**config.mk**
```make
export PLATFORM = ihp-sg13g2
export DESIGN_NAME = fetch_sequencer_flat
export DESIGN_NICKNAME = d
export VERILOG_FILES = /design/src/rtl/fetch_sequencer_if.sv /design/src/rtl/fetch_sequencer.sv /design/src/flat_wrapper.sv
export SDC_FILE = /design/constraint.sdc
export NUM_CORES = 1
export LEC_CHECK = 0
export BUFFER_PORTS_ARGS = -buffer_cell sg13g2_buf_2
export CAP_MARGIN = 20
export CORE_MARGIN = 20
export CORE_UTILIZATION = 35
export DETAILED_ROUTE_END_ITERATION = 16
export GPL_ROUTABILITY_DRIVEN = 0
export SETUP_SLACK_MARGIN = 0.3
export SLEW_MARGIN = 40
export SYNTH_ARGS = -nofsm -noshare
export SYNTH_HDL_FRONTEND = slang
export SYNTH_SLANG_ARGS = --single-unit
```
**constraint.sdc**
```tcl
create_clock -name Clk -period 3.05 [get_ports Clk]
set_input_delay 0.61 -clock Clk [delete_from_list [all_inputs] [get_ports Clk]]
set_output_delay 0.61 -clock Clk [all_outputs]
set_load 0.1 [all_outputs]
```
**src/rtl/fetch_sequencer_if.sv**
```systemverilog
// Instruction-memory request/ack bus and the decode handshake, as seen from the fetch sequencer.
interface fetch_sequencer_if;
    logic        imem_req;
    logic [31:0] imem_addr;
    logic        imem_ack;
    logic [31:0] imem_rdata;
    logic        instr_valid;
    logic        dec_ready;
    logic [31:0] instr_out;
    logic [31:0] instr_pc;

    modport master (
        output imem_req,
        output imem_addr,
        input  imem_ack,
        input  imem_rdata,
        output instr_valid,
        input  dec_ready,
        output instr_out,
        output instr_pc
    );

    modport slave (
        input  imem_req,
        input  imem_addr,
        output imem_ack,
        output imem_rdata,
        input  instr_valid,
        output dec_ready,
        input  instr_out,
        input  instr_pc
    );
endinterface

```
**src/rtl/fetch_sequencer.sv**
```systemverilog
// Program counter owner for the MIPS core: one outstanding instruction fetch at a time,
// branch/jump/jr redirects with stale-fetch kill, fetch timeout and jr alignment detection.
module fetch_sequencer #(
    parameter logic [31:0] RESET_PC = 32'h0000_3000,
    parameter int          TIMEOUT  = 16,
    parameter int          TO_W     = 8
) (
    input  logic                Clk,
    input  logic                PcReSet,
    fetch_sequencer_if.master   bus,
    input  logic [31:0]         ex_pc,
    input  logic                br_taken,
    input  logic [15:0]         br_off,
    input  logic                j_valid,
    input  logic [25:0]         j_index,
    input  logic                jr_valid,
    input  logic [31:0]         jr_addr,
    output logic                align_err,
    output logic                bus_err
);

    typedef enum logic [1:0] {
        BOOT  = 2'd0,
        FETCH = 2'd1,
        HOLD  = 2'd2,
        ERR   = 2'd3
    } state_t;

    state_t            state, state_nxt;
    logic [31:0]       pc, pc_nxt;
    logic [31:0]       fetch_addr, fetch_addr_nxt;
    logic [31:0]       instr_out_r, instr_pc_r;
    logic              kill, kill_nxt;
    logic [TO_W-1:0]   to_cnt, to_cnt_nxt;
    logic              ld_instr;
    logic              bus_err_nxt;
    logic              align_err_nxt;

    logic              redir;
    logic [31:0]       redir_target;
    logic              to_expire;

    function automatic logic [31:0] br_target(input logic [31:0] epc,
                                              input logic signed [15:0] off);
        logic signed [31:0] disp;
        disp = {{14{off[15]}}, off, 2'b00};
        return epc + 32'd4 + $unsigned(disp);
    endfunction

    function automatic logic [31:0] j_target(input logic [31:0] epc,
                                             input logic [25:0] idx);
        logic [31:0] p4;
        p4 = epc + 32'd4;
        return {p4[31:28], idx, 2'b00};
    endfunction

    // Redirect selection: jr beats j beats br; nothing redirects a machine stuck in ERR.
    always_comb begin
        redir = (state != ERR) && (jr_valid || j_valid || br_taken);
        if (jr_valid)
            redir_target = {jr_addr[31:2], 2'b00};
        else if (j_valid)
            redir_target = j_target(ex_pc, j_index);
        else
            redir_target = br_target(ex_pc, br_off);
        to_expire     = (to_cnt == TO_W'(TIMEOUT - 1));
        align_err_nxt = (state != ERR) && jr_valid && (jr_addr[1:0] != 2'b00);
    end

    always_ff @(posedge Clk or posedge PcReSet) begin
        if (PcReSet)
            state <= BOOT;
        else
            state <= state_nxt;
    end

    always_comb begin
        state_nxt      = state;
        pc_nxt         = pc;
        fetch_addr_nxt = fetch_addr;
        kill_nxt       = kill;
        to_cnt_nxt     = to_cnt;
        ld_instr       = 1'b0;
        bus_err_nxt    = bus_err;

        case (state)
            BOOT: begin
                state_nxt      = FETCH;
                pc_nxt         = redir ? redir_target : pc;
                fetch_addr_nxt = pc_nxt;
                kill_nxt       = 1'b0;
                to_cnt_nxt     = '0;
            end

            FETCH: begin
                if (bus.imem_ack) begin
                    to_cnt_nxt = '0;
                    if (redir) begin
                        // Data arriving with a redirect is stale; refetch from the target.
                        pc_nxt         = redir_target;
                        fetch_addr_nxt = redir_target;
                        kill_nxt       = 1'b0;
                    end else if (kill) begin
                        kill_nxt       = 1'b0;
                        fetch_addr_nxt = pc;
                    end else begin
                        ld_instr  = 1'b1;
                        pc_nxt    = fetch_addr + 32'd4;
                        state_nxt = HOLD;
                    end
                end else if (to_expire) begin
                    state_nxt   = ERR;
                    bus_err_nxt = 1'b1;
                end else begin
                    to_cnt_nxt = to_cnt + TO_W'(1);
                    // The request address must stay put, so remember to drop its data instead.
                    if (redir) begin
                        pc_nxt   = redir_target;
                        kill_nxt = 1'b1;
                    end
                end
            end

            HOLD: begin
                if (redir) begin
                    pc_nxt         = redir_target;
                    fetch_addr_nxt = redir_target;
                    to_cnt_nxt     = '0;
                    state_nxt      = FETCH;
                end else if (bus.dec_ready) begin
                    fetch_addr_nxt = pc;
                    to_cnt_nxt     = '0;
                    state_nxt      = FETCH;
                end
            end

            ERR: begin
                state_nxt = ERR;
            end

            default: begin
                state_nxt = BOOT;
            end
        endcase
    end

    always_ff @(posedge Clk or posedge PcReSet) begin
        if (PcReSet) begin
            pc          <= RESET_PC;
            fetch_addr  <= '0;
            kill        <= 1'b0;
            to_cnt      <= '0;
            instr_out_r <= '0;
            instr_pc_r  <= '0;
            bus_err     <= 1'b0;
            align_err   <= 1'b0;
        end else begin
            pc         <= pc_nxt;
            fetch_addr <= fetch_addr_nxt;
            kill       <= kill_nxt;
            to_cnt     <= to_cnt_nxt;
            bus_err    <= bus_err_nxt;
            align_err  <= align_err_nxt;
            if (ld_instr) begin
                instr_out_r <= bus.imem_rdata;
                instr_pc_r  <= fetch_addr;
            end
        end
    end

    assign bus.imem_req    = (state == FETCH);
    assign bus.imem_addr   = (state == FETCH) ? fetch_addr : 32'd0;
    assign bus.instr_valid = (state == HOLD);
    assign bus.instr_out   = instr_out_r;
    assign bus.instr_pc    = instr_pc_r;

endmodule

```
**src/flat_wrapper.sv**
```systemverilog
// flat-port wrapper written by rule: the top's interface ports become plain ports
module fetch_sequencer_flat 
#(
    parameter logic [31:0] RESET_PC = 32'h0000_3000,
    parameter int          TIMEOUT  = 16,
    parameter int          TO_W     = 8
)
  (Clk, PcReSet, ex_pc, br_taken, br_off, j_valid, j_index, jr_valid, jr_addr, align_err, bus_err, bus_imem_req, bus_imem_addr, bus_imem_ack, bus_imem_rdata, bus_instr_valid, bus_dec_ready, bus_instr_out, bus_instr_pc);
  fetch_sequencer_if bus_i ();
  input  logic Clk;
  input  logic PcReSet;
  input  logic [31:0] ex_pc;
  input  logic br_taken;
  input  logic [15:0] br_off;
  input  logic j_valid;
  input  logic [25:0] j_index;
  input  logic jr_valid;
  input  logic [31:0] jr_addr;
  output logic align_err;
  output logic bus_err;
  output wire logic [$bits(bus_i.imem_req)-1:0] bus_imem_req;
  output wire logic [$bits(bus_i.imem_addr)-1:0] bus_imem_addr;
  input wire logic [$bits(bus_i.imem_ack)-1:0] bus_imem_ack;
  input wire logic [$bits(bus_i.imem_rdata)-1:0] bus_imem_rdata;
  output wire logic [$bits(bus_i.instr_valid)-1:0] bus_instr_valid;
  input wire logic [$bits(bus_i.dec_ready)-1:0] bus_dec_ready;
  output wire logic [$bits(bus_i.instr_out)-1:0] bus_instr_out;
  output wire logic [$bits(bus_i.instr_pc)-1:0] bus_instr_pc;
  assign bus_imem_req = bus_i.imem_req;
  assign bus_imem_addr = bus_i.imem_addr;
  assign bus_i.imem_ack = bus_imem_ack;
  assign bus_i.imem_rdata = bus_imem_rdata;
  assign bus_instr_valid = bus_i.instr_valid;
  assign bus_i.dec_ready = bus_dec_ready;
  assign bus_instr_out = bus_i.instr_out;
  assign bus_instr_pc = bus_i.instr_pc;
  fetch_sequencer #(.RESET_PC(RESET_PC), .TIMEOUT(TIMEOUT), .TO_W(TO_W)) u_core (.Clk(Clk), .PcReSet(PcReSet), .bus(bus_i), .ex_pc(ex_pc), .br_taken(br_taken), .br_off(br_off), .j_valid(j_valid), .j_index(j_index), .jr_valid(jr_valid), .jr_addr(jr_addr), .align_err(align_err), .bus_err(bus_err));
endmodule
```
After elaboration in Yosys (flattened, before gate mapping)
Index checks and enable logic that the tools add are counted.

cells by class
  equal/unequal tests = 14
  $add $sub $neg = 4
  bitwise operators = 1
  reductions and logical operators = 17
  mux-type cells = 35

operators with widths
  cell                     number
  $mux W32                 13
  $pmux W32 S3             1
  $add A32 B3 Y32 const B  2
  $pmux W32 S2             1
  $add A32 B32 Y32         1
  $mux W8                  4
  $pmux W8 S3              1
  $mux W2                  6
  $ne A3 B1 Y1 const B     4
  $reduce_and A3 Y1        4
  $ne A3 B3 Y1 const B     3
  $add A8 B1 Y8 const B    1
  $eq A8 B4 Y1 const B     1
  $pmux W2 S4              1
  $reduce_and A4 Y1        2
  $mux W1                  7
  $reduce_bool A2 Y1       3
  $eq A2 B2 Y1 const B     2
  $ne A4 B4 Y1 const B     1
  $logic_and A1 B1 Y1      3
  $reduce_bool A3 Y1       1
  $eq A2 B1 Y1 const B     1
  $logic_not A2 Y1         1
  $logic_or A1 B1 Y1       2
  5 further kinds          5

word-level totals
  input bits = 145
  bits in registers = 141
  output and inout bits = 100
  word-level logic and storage cells = 80

Longest topological paths before layout
Gate-level depths: netlist (run 1).

  word-level depth = 8
  depth in mapped cells = 18
  gate-level depth less buffers = 13

Least setup slack after synthesis (run 1)
Ideal clock, no wire load.

  path kind = input -> register
  from = input port ex_pc[4]
  to = register u_core.fetch_addr[26]
  setup slack = 0.286 ns
  cell stages on the path = 18
  arrival time = 2.642 ns
  buffers on the path = 5
  data required time = 2.929 ns
  setup time = 0.121 ns
  cells stage by stage = buf_8 and3_1 buf_4 or4_1 buf_4 o21ai_1 a21oi_1 a221oi_1 buf_1 a221oi_1 buf_4 or4_1 a21oi_2 mux2_1 xor2_1 a221oi_1 a21oi_1 a21oi_2

on the way
  longest elaborated chain between the ends = 7
  elaborated cells on any way between the ends = 9
  classes of those cells = add/sub: 2; mux: 7

ends and longest elaborated chain
  element                 RTL line                text
  start: declaration      flat_wrapper.sv:12      input logic [31:0] ex_pc;
  $add A32 B3 Y32 (*)     fetch_sequencer.sv:47   return epc + 32'd4 + $unsigned(disp);
  $add A32 B32 Y32 (*)    fetch_sequencer.sv:47
  $mux W32 (*)            fetch_sequencer.sv:62   else if (j_valid)
  $mux W32 (*)            fetch_sequencer.sv:60   if (jr_valid)
  $mux W32                fetch_sequencer.sv:98   if (redir) begin
  $mux W32                fetch_sequencer.sv:96   if (bus.imem_ack) begin
  $pmux W32 S3 (*)        fetch_sequencer.sv:86   case (state)
  end signal: assignment  fetch_sequencer.sv:159  fetch_addr <= fetch_addr_nxt;
  end: declaration        fetch_sequencer.sv:31   logic [31:0] fetch_addr, fetch_addr_nxt;

Mark *: on every way between the ends. The rest lies on a longest branch, timed or not. The select of a mux whose other input is x is not followed.
A chain may end at the register's enable or synchronous reset.

Final worst setup path (run 1)
  from = input port ex_pc[4]
  to = register u_core.fetch_addr[29]

on the way
  longest elaborated chain between the ends = 7
  elaborated cells on any way between the ends = 9
  classes of those cells = add/sub: 2; mux: 7

ends and longest elaborated chain
  element              RTL line
  $add A32 B3 Y32 (*)  fetch_sequencer.sv:47, fetch_sequencer.sv:53
  $add A32 B32 Y32     fetch_sequencer.sv:47
  $mux W32 (*)         fetch_sequencer.sv:62
  $mux W32 (*)         fetch_sequencer.sv:60
  $mux W32             fetch_sequencer.sv:98
  $mux W32             fetch_sequencer.sv:96
  $pmux W32 S3 (*)     fetch_sequencer.sv:86

Marked as above.

==> results of run 1 <==
## worst register-to-register path, stage by stage (launching register included)
cell      delay (ns)
dfrbpq_1        0.27
and4_1          0.23
nand4_1         0.14
buf_4           0.12
nor3_2          0.15
nand3_1         0.17
nor2_2          0.13
and4_1          0.24
nand2_2         0.09
nor3_2          0.17
nand4_1         0.19
xor2_1          0.18
a21oi_1         0.10
o21ai_1         0.10
o21ai_1         0.05
## power by group through the flow
| stage | clock (mW) | sequential (mW) | combinational [mW] |
|---|---|---|---|
| after global placement | 0 | 3.75 | 1.94 |
| after CTS | 2.27 | 3.75 | 1.97 |
| after global routing | 2.36 | 3.81 | 2.11 |
| after floorplan | 0 | 4.32 | 0.894 |
| final | 2.26 | 3.74 | 1.97 |
| after detailed placement | 0 | 3.77 | 1.96 |
## metal layers
| metal | vias to the layer above | wire, µm | GRT usage |
|---|---|---|---|
| Metal1 | 5431 | - | - |
| Metal2 | 5084 | 26420 | 0.2167 |
| Metal3 | 299 | 23580 | 0.1433 |
| Metal4 | 4 | 2396 | 0.003869 |
| Metal5 | - | 20 | 0 |
## registers in the layout, summed over array words and instances, names as in the netlist
signal / flops
u_core.to_cnt: 8
u_core.pc: 32
u_core.align_err: 1
u_core.kill: 1
u_core.state: 2
u_core.bus.instr_out: 32
u_core.bus_err: 1
u_core.fetch_addr: 32
u_core.bus.instr_pc: 32
## cell usage after synthesis (9+ instances only)
cell        n
a21o_1     27
a21oi_1    90
a221oi_1   16
a22oi_1    48
and2_1     63
and3_1     16
and4_1     11
buf_1     111
buf_2      10
buf_4      10
buf_8       9
dfrbpq_1  141
inv_1      45
mux2_1     77
nand2_1   131
nand2b_1   31
nand3_1    53
nand4_1    30
nor2_1     73
nor2b_1    11
nor3_1     40
nor4_1     16
o21ai_1   135
or2_1      17
xnor2_1    73
xor2_1     27
## layout make-up
class | count | area [µm²] | share of cell area
clock buffers | 49 | 1504 | 0.06522
flip-flops and latches | 141 | 6907 | 0.2995
multi-input cells | 1015 | 10750 | 0.4660
inverters | 46 | 254.0 | 0.01101
clock inverters | 13 | 70.76 | 0.003068
repair buffers | 422 | 3580 | 0.1552
## repair_timing
action	CTS	global route
gates resized for setup	0	3
setup buffers	0	7
endpoints found under the setup margin	0	12
## final timing paths
| kind | from | to | slack (ns) | cells past startpoint |
|---|---|---|---|---|
| max in group asynchronous | PcReSet | u_core.bus.instr_pc[15]$_DFFE_PP0P_ | 1.77 | 5 |
| min in group asynchronous | PcReSet | u_core.pc[5]$_DFFE_PP0P_ | 0.54 | 2 |
| hold reg to reg | u_core.pc[8]$_DFFE_PP0P_ | u_core.pc[8]$_DFFE_PP0P_ | 0.29 | 2 |
| setup reg to reg | u_core.fetch_addr[2]$_DFFE_PP0P_ | u_core.pc[31]$_DFFE_PP0P_ | 0.60 | 14 |
| hold / removal | u_core.pc[8]$_DFFE_PP0P_ | u_core.pc[8]$_DFFE_PP0P_ | 0.29 | 2 |
| setup / recovery | ex_pc[4] | u_core.fetch_addr[29]$_DFFE_PP0P_ | 0.44 | 18 |
## through the flow
| stage | TNS (ns) | setup slack [ns] |
|---|---|---|
| 6_report | 0 | 0.4446 |
| 5_1_grt | 0 | 0.2818 |
| 3_3_place_gp | 0 | 0.002265 |
| 3_5_place_dp | -0.05594 | -0.05594 |
| 4_1_cts | 0 | 0.3057 |
| 2_1_floorplan | 0 | 0.3142 |
## kinds of logic (layout without fill, tap and decap cells)
group / after synthesis / in the layout / share of synthesized area
AOI/OAI and AO/OA: 318 / 318 / 0.1653
xor gates and xnor gates: 100 / 100 / 0.07579
buffers and inverters: 186 / 530 / 0.07863
DFF: 141 / 141 / 0.3606
muxes: 77 / 77 / 0.07294
and+or+nand+nor: 520 / 520 / 0.2467
==> reports/qor.yml, run 1 <==
insertion_delay_ns: 0.37
layout_common_cells: "256 x buf_2, 160 x buf_1, 141 x dfrbpq_1"
cp_slowest_cell: "or4_1"
drv_slew: 0
synth.top_cell.area_share: 0.3606
clock_path_buffers: 3
final_area_mm2: 0.02306
synth_nets: 1487
vias: 10820
drt_iter0_drc: 765
cp_max_fo: 8
crit_path_max_incr_delay_ns: 0.24
setup_viol: 0
grt_usage: 0.08897
end_kind: "flop"
grt_max_degree: 17
fin_cells: 1686
ys_ff_latch: 141
critPathTopFamily: "simple AND/OR/NAND/NOR gates"
synthesis.area_mm2: 0.01915
hold_ws_ns: 0.2881
power_mw: 7.975
dp.cells: 1617
clock_skew_ns: 0.005528
status: "complete, but fails checks"
pwr-share-comb: 0.247
grt-ovfl-total: 0
drv_fanout: 1
violations: "fanout limit"
htreeDepth: 5
rsz0062_at_grt: "true"
syn_area_per_cell_um2: 14.27
powerDensity_mw_per_mm2: 345.8
drt-total-wl_um: 52420
peakVddDrop_uv: 5180
hold_path.class: "flop to flop"
antenna_found_initial: 0
core_mm2: 0.05390
hpwlAfterDp_um: 43040
via_per_inst: 6.416
p_switching_mw: 2.414
drive_gt1_frac: 0.1957
fin_crit_sh: 0.8542
drt_first_pass_iters: 5
crit_chain: "buf_2 -> and3_1 -> or4_1 -> o21ai_1 -> nand4_1 -> buf_2 -> a221oi_1 -> a22oi_1 -> buf_1 -> nor4_2 -> nor3_2 -> buf_2 -> nand3b_1 -> mux2_1 -> nand3_1 -> buf_4 -> or2_1 -> a22oi_1"
ctsHoldBuffers: 0
die-area_mm2: 0.07504
final_nets: 1820
sw_frac_of_total: 0.3026
hold_violations: 0
clock-sinks: 141
initial_core_util: 0.3554
yosysSeqAreaShare: 0.3606
fmax_mhz: 383.8
path_class: "input port to flop"
cts_buffers: 49
route.detailed.drc: 0
synth_top_flop_cell: "dfrbpq_1"
final_util: 0.4279
crit_arrival_ns: 2.84
wl_per_cell_um: 31.09
portBuffers: 244
place_area_mm2: 0.02141
taps: 0
mostFrequentLayoutCell: "buf_2"
io_pins: 245
p_int_mw: 5.559
min_period_ns: 2.605
die_h_um: 273.9
synthToLayoutAreaGrowth_pct: 20.40
antenna_left: 0
cts_tree: "done"
start_kind: "input port"
grt_pass1_vias: 11000
path_buf_inv: 5
cp_common_cell: "buf_2"
worst_pin_slew_ns: 0.4048
p_seq_frac: 0.469
drv_cap: 0
syn_inst: 1342
power.leakage_nw: 2050
row_count: 61
fillers: 3395
path_clk_slew_ns: 0.03
cts_root_buf: "buf_8"
cp.required_ns: 3.28
ys.warnings.count: 1
synth_top_area_cell: "dfrbpq_1"
synthTopCellsByArea: "dfrbpq_1 36%, mux2_1 7.3%, o21ai_1 6.4%, xnor2_1 5.5%, nand2_1 5.0%"
diodes: 0
clkPwrFrac: 0.283
die_x_um: 273.9
yosysUniqueCellTypes: 35
slew_headroom: 0.8386
grt_pass1_wl_um: 78350
No activity file was read; power rests on OpenSTA's default activity.
==> inputs of run 2 (changes only) <==
--- a/config.mk
+++ b/config.mk
@@ -11,8 +11,8 @@
 export CORE_UTILIZATION = 35
 export DETAILED_ROUTE_END_ITERATION = 16
 export GPL_ROUTABILITY_DRIVEN = 0
+export PLACE_DENSITY = 0.64
 export SETUP_SLACK_MARGIN = 0.3
-export SLEW_MARGIN = 40
 export SYNTH_ARGS = -nofsm -noshare
 export SYNTH_HDL_FRONTEND = slang
 export SYNTH_SLANG_ARGS = --single-unit
==> reports/qor.yml, run 2 (synthesis gave the netlist of run 1 again) <==
hpwlAfterDp_um: 43030  # about the same
hold_violations: 0  # unchanged
synthToLayoutAreaGrowth_pct: 20.49  # about the same
die_h_um: 273.9  # unchanged
p_switching_mw: 2.403  # -0.43%
path_buf_inv: 3  # -2
critPathTopFamily: "simple AND/OR/NAND/NOR gates"
drv_fanout: 1  # unchanged
grt_pass1_vias: 11020  # +0.21%
io_pins: 245  # unchanged
rsz0062_at_grt: "false"
initial_core_util: 0.3554  # unchanged
crit_path_max_incr_delay_ns: 0.29  # +0.05 ns
cp_slowest_cell: "or4_1"
final_nets: 1820  # unchanged
crit_chain: "buf_2 -> and3_1 -> or4_1 -> o21ai_1 -> nand4_1 -> buf_2 -> a221oi_1 -> a22oi_1 -> buf_1 -> nor4_2 -> nor3_2 -> and2_1 -> a21oi_1 -> xnor2_1 -> a21oi_1 -> nor3_1"
cp.required_ns: 3.28  # about the same
grt_pass1_wl_um: 78070  # -0.36%
setup_viol: 0  # unchanged
route.detailed.drc: 0  # unchanged
clock-sinks: 141  # unchanged
mostFrequentLayoutCell: "buf_2"
powerDensity_mw_per_mm2: 345.2  # -0.18%
antenna_left: 0  # unchanged
end_kind: "flop"
setup-tns-final_ns: 0  # unchanged
violations: "fanout limit"
drive_gt1_frac: 0.1975  # +0.001779
vias: 10830  # +0.10%
fin_crit_sh: 0.8567  # +0.002494
layout_common_cells: "259 x buf_2, 157 x buf_1, 141 x dfrbpq_1"
grt-ovfl-total: 0  # unchanged
final_util: 0.4282  # about the same
drt_first_pass_iters: 7  # +2
sw_frac_of_total: 0.3017  # -0.0009612
cts_buffers: 49  # unchanged
hold_path.class: "flop to flop"
cts_root_buf: "buf_8"
crit_arrival_ns: 2.84  # about the same
clock_path_buffers: 3  # unchanged
diodes: 0  # unchanged
clock_skew_ns: 0.004942  # -0.0005861 ns
fmax_mhz: 382.7  # -0.29%
row_count: 61  # unchanged
grt_usage: 0.08849  # -0.0004771
cp_max_fo: 8  # unchanged
die_x_um: 273.9  # unchanged
antenna_found_initial: 0  # unchanged
worst_pin_slew_ns: 0.4665  # +0.06179 ns
pwr-share-comb: 0.249  # +0.002
peakVddDrop_uv: 7884  # +52%
ctsHoldBuffers: 0  # unchanged
grt_max_degree: 17  # unchanged
power.leakage_nw: 2048  # -0.11%
drv_cap: 0  # unchanged
path_class: "input port to flop"
wl_per_cell_um: 30.91  # -0.58%
status: "complete, but fails checks"
insertion_delay_ns: 0.36  # about the same
drt-total-wl_um: 52120  # -0.58%
taps: 0  # unchanged
slew_headroom: 0.8139  # -0.02464
start_kind: "input port"
path_clk_slew_ns: 0.02  # about the same
p_int_mw: 5.561  # about the same
min_period_ns: 2.613  # +0.007608 ns
drt_iter0_drc: 704  # -8.0%
die-area_mm2: 0.07504  # unchanged
clkPwrFrac: 0.281  # -0.002
core_mm2: 0.05390  # unchanged
htreeDepth: 5  # unchanged
p_seq_frac: 0.470  # about the same
drv_slew: 0  # unchanged
cts_tree: "done"
via_per_inst: 6.423  # +0.10%
portBuffers: 244  # unchanged
-- run 2: cell types whose count changed in the layout (fill, tap and decap cells not counted) --
cell / delta
and4_2: -1
buf_2: +3
buf_4: -1
buf_8: +1
nor2_1: -1
buf_1: -3
and4_1: +1
nor2_2: +1
-- run 2: power by group through the flow --
| stage | Clock (mW) | Sequential, mW | Combinational, mW |
|---|---|---|---|
| 2_1_floorplan | 0 | 4.32 | 0.894 |
| 3_3_place_gp | 0 | 3.76 | 1.96 |
| 3_5_place_dp | 0 | 3.77 | 1.97 |
| 4_1_cts | 2.27 | 3.76 | 1.98 |
| 5_1_grt | 2.36 | 3.81 | 2.11 |
| 6_report | 2.24 | 3.74 | 1.99 |
-- run 2: area by class of cell --
| class | instances | area [µm²] |
|---|---|---|
| inverters | 46 | 254.0 |
| clock inverters | 13 | 70.76 |
| fillers | 3387 | 30820 |
| repair buffers | 422 | 3594 |
| multi-input cells | 1015 | 10750 |
| flip-flops and latches | 141 | 6907 |
| clock buffers | 49 | 1504 |
-- run 2: final timing paths --
path / start / to / slack [ns] / cells after the start
min reg2reg: u_core.bus_err$_DFFE_PP0P_ / u_core.bus_err$_DFFE_PP0P_ / 0.28 / 1
max in group asynchronous: PcReSet / u_core.pc[15]$_DFFE_PP0P_ / 1.73 / 5
min: u_core.bus_err$_DFFE_PP0P_ / u_core.bus_err$_DFFE_PP0P_ / 0.28 / 1
max: ex_pc[4] / u_core.fetch_addr[31]$_DFFE_PP0P_ / 0.44 / 16
max reg2reg: u_core.fetch_addr[2]$_DFFE_PP0P_ / u_core.pc[31]$_DFFE_PP0P_ / 0.59 / 14
min in group asynchronous: PcReSet / u_core.bus.instr_out[30]$_DFFE_PP0P_ / 0.47 / 2
-- run 2: worst register-to-register path: stages, from the launching register on --
cell and delay (ns):
dfrbpq_1 0.28, and4_1 0.24, nand4_1 0.14, buf_4 0.12, nor3_2 0.15, nand3_1 0.18
nor2_2 0.14, and4_1 0.25, nand2_2 0.10, nor3_2 0.17, nand4_1 0.17, xor2_1 0.15
a21oi_1 0.09, o21ai_1 0.11, o21ai_1 0.06
-- run 2: routing by layer --
layer	wire (µm)	vias to the layer above	share of wire	track usage
Metal5	24	-	0.00046	0
Metal4	2047	2	0.039	0.001365
Metal3	24060	297	0.46	0.1464
Metal2	25980	5093	0.50	0.2130
Metal1	-	5437	-	-
-- run 2: per-stage QoR --
stage                     hold WS [ns]  instances  power, mW  worst slack [ns]  cell area, µm²
after floorplan                 0.2616       1342      5.217            0.3142           19160
after global placement          0.2712       1618      5.714           0.08221           21440
after detailed placement        0.2772       1618      5.745           0.04601           21440
after CTS                       0.2876       1680      8.004            0.4229           23020
after global routing            0.2943       1686      8.278            0.3046           23080
final                           0.2807       1686      7.966            0.4370           23080
-- run 2: repair_timing --
item | 4_1_cts | 5_1_grt
gates resized for setup | 0 | 4
endpoints found under the setup margin | 0 | 20
setup buffers | 0 | 6
==> inputs of run 3 (changes only) <==
--- a/config.mk
+++ b/config.mk
@@ -8,10 +8,10 @@
 export BUFFER_PORTS_ARGS = -buffer_cell sg13g2_buf_2
 export CAP_MARGIN = 20
 export CORE_MARGIN = 20
-export CORE_UTILIZATION = 35
+export CORE_UTILIZATION = 48
 export DETAILED_ROUTE_END_ITERATION = 16
 export GPL_ROUTABILITY_DRIVEN = 0
-export PLACE_DENSITY = 0.64
+export PLACE_DENSITY = 0.81
 export SETUP_SLACK_MARGIN = 0.3
 export SYNTH_ARGS = -nofsm -noshare
 export SYNTH_HDL_FRONTEND = slang
==> reports/qor.yml, run 3 (synthesis gave the netlist of run 1 again) <==
status: "complete, but fails checks"
violations: "fanout limit"
drv_slew: 0  # unchanged
power.leakage_nw: 1153  # -44%
fmax_mhz: 379.8  # -0.76%
clock-sinks: 141  # unchanged
hpwlAfterDp_um: 40440  # -6.0%
antenna_found_initial: 0  # unchanged
timing.rr.start: "u_core.fetch_addr[2]$_DFFE_PP0P_"
peakVddDrop_uv: 7733  # -1.9%
cts_buffers: 49  # unchanged
clock_skew_ns: 0.01370  # +0.008755 ns
die-area_mm2: 0.05749  # -23%
cp-endpoint: "u_core.fetch_addr[17]$_DFFE_PP0P_"
drt_iter0_drc: 872  # +24%
diodes: 0  # unchanged
cts_root_buf: "buf_8"
taps: 0  # unchanged
final_area_mm2: 0.02306  # -0.10%
dr_wl_metal4_um: 3580  # +75%
wl_metal2_um: 23660  # -8.9%
layout_common_cells: "256 x buf_2, 152 x buf_1, 141 x dfrbpq_1"
crit_arrival_ns: 2.87  # +0.03 ns
start_kind: "input port"
grt_pass1_vias: 10750  # -2.5%
via_per_inst: 6.582  # +2.5%
min_period_ns: 2.633  # +0.02012 ns
drt-total-wl_um: 49770  # -4.5%
row_count: 52  # -15%
setup-tns-final_ns: 0  # unchanged
min_from: "u_core.pc[6]$_DFFE_PP0P_"
end_kind: "flop"
drv_fanout: 1  # unchanged
grt_usage: 0.1108  # +0.02230
cp.required_ns: 3.29  # about the same
route.detailed.drc: 0  # unchanged
portBuffers: 244  # unchanged
worst_pin_slew_ns: 0.4691  # +0.002527 ns
insertion_delay_ns: 0.37  # about the same
fillers: 2122  # -37%
rsz0062_at_grt: "false"
slew_headroom: 0.8129  # -0.001008
hold_path.class: "flop to flop"
die_x_um: 239.8  # -12%
fin_crit_sh: 0.8633  # +0.006596
wl_per_cell_um: 29.64  # -4.1%
reg2reg_to: "u_core.pc[31]$_DFFE_PP0P_"
vias: 11050  # +2.1%
die_h_um: 239.8  # -12%
io_pins: 245  # unchanged
ff2ff_path_depth: 14  # unchanged
core_mm2: 0.03915  # -27%
grt_max_degree: 17  # unchanged
initial_core_util: 0.4892  # +0.1338
path_class: "input port to flop"
hold_violations: 0  # unchanged
clock_path_buffers: 3  # unchanged
crit_start: "ex_pc[5]"
grt-ovfl-total: 0  # unchanged
ctsHoldBuffers: 0  # unchanged
powerDensity_mw_per_mm2: 345.1  # about the same
grt_pass1_wl_um: 75090  # -3.8%
drive_gt1_frac: 0.1971  # -0.0003677
final_nets: 1813  # -0.38%
cts_tree: "done"
wl_metal3_um: 22450  # -6.7%
setup_viol: 0  # unchanged
antenna_left: 0  # unchanged
htreeDepth: 5  # unchanged
path_clk_slew_ns: 0.03  # about the same
mostFrequentLayoutCell: "buf_2"
drv_cap: 0  # unchanged
drt_first_pass_iters: 5  # -2
place_area_mm2: 0.02137  # -0.34%
reg2reg_slack_ns: 0.59  # about the same
cp_max_fo: 7  # -1
synthToLayoutAreaGrowth_pct: 20.37
-- run 3: cell count changes in the layout (fill, tap and decap cells not counted), sizes merged --
| cell | previous run | this run |
|---|---|---|
| buf | 471 | 464 |
-- run 3: worst min path at each step --
stage | cells past startpoint | slack, ns | endpoint
finish | 2 | 0.28 | u_core.pc[6]$_DFFE_PP0P_
global placement | 2 | 0.27 | u_core.pc[21]$_DFFE_PP0P_
CTS | 2 | 0.29 | u_core.pc[8]$_DFFE_PP0P_
floorplan | 2 | 0.26 | u_core.pc[25]$_DFFE_PP0P_
global route | 2 | 0.30 | u_core.pc[6]$_DFFE_PP0P_
detailed placement | 1 | 0.28 | u_core.bus_err$_DFFE_PP0P_
-- run 3: critical path: stages --
cell      delay (ns)
buf_2           0.10
nand4_1         0.17
buf_4           0.14
nor4_2          0.27
nor3_1          0.10
or4_1           0.21
a221oi_1        0.13
a22oi_1         0.11
buf_1           0.13
o21ai_1         0.19
buf_1           0.13
xnor2_1         0.10
o21ai_1         0.08
o21ai_1         0.17
nor2_1          0.07
a21oi_1         0.09
o21ai_1         0.07
-- run 3: repair_timing --
action                                  CTS  global route
setup buffers                             0            12
hold endpoints to repair                  0             0
resized for setup                         0             2
endpoints found under the setup margin    0            20
-- run 3: where the power goes --
group | internal (mW) | switching (mW) | total (mW)
combinational | 0.612 | 1.36 | 1.97
sequential | 3.38 | 0.373 | 3.75
clock | 1.57 | 0.669 | 2.23
total | 5.56 | 2.40 | 7.96
-- run 3: routing by layer --
layer,part of all wire,vias up,track usage
Metal3,0.45,489,0.1772
Metal2,0.48,5118,0.2653
Metal4,0.072,14,0.01116
Metal5,0.0015,-,0
Metal1,-,5430,-
-- run 3: final cells by class --
| class | count | area [µm²] | area share |
|---|---|---|---|
| clock buffers | 49 | 1504 | 0.06524 |
| clock inverters | 13 | 70.76 | 0.003069 |
| inverters | 46 | 254.0 | 0.01102 |
| multi-input cells | 1015 | 10760 | 0.4665 |
| flip-flops and latches | 141 | 6907 | 0.2996 |
| repair buffers | 415 | 3563 | 0.1546 |
-- run 3: through the flow --
| step | instances | setup WS (ns) | hold WS (ns) | total power [mW] | utilization |
|---|---|---|---|---|---|
| CTS | 1667 | 0.4164 | 0.2852 | 7.963 | 0.5860 |
| floorplan | 1342 | 0.3142 | 0.2616 | 5.217 | - |
| finish | 1679 | 0.4169 | 0.2806 | 7.956 | 0.5888 |
| global placement | 1605 | 0.1060 | 0.2732 | 5.662 | 0.5457 |
| global route | 1679 | 0.3048 | 0.3019 | 8.254 | 0.5888 |
| detailed placement | 1605 | 0.04873 | 0.2762 | 5.712 | 0.5457 |
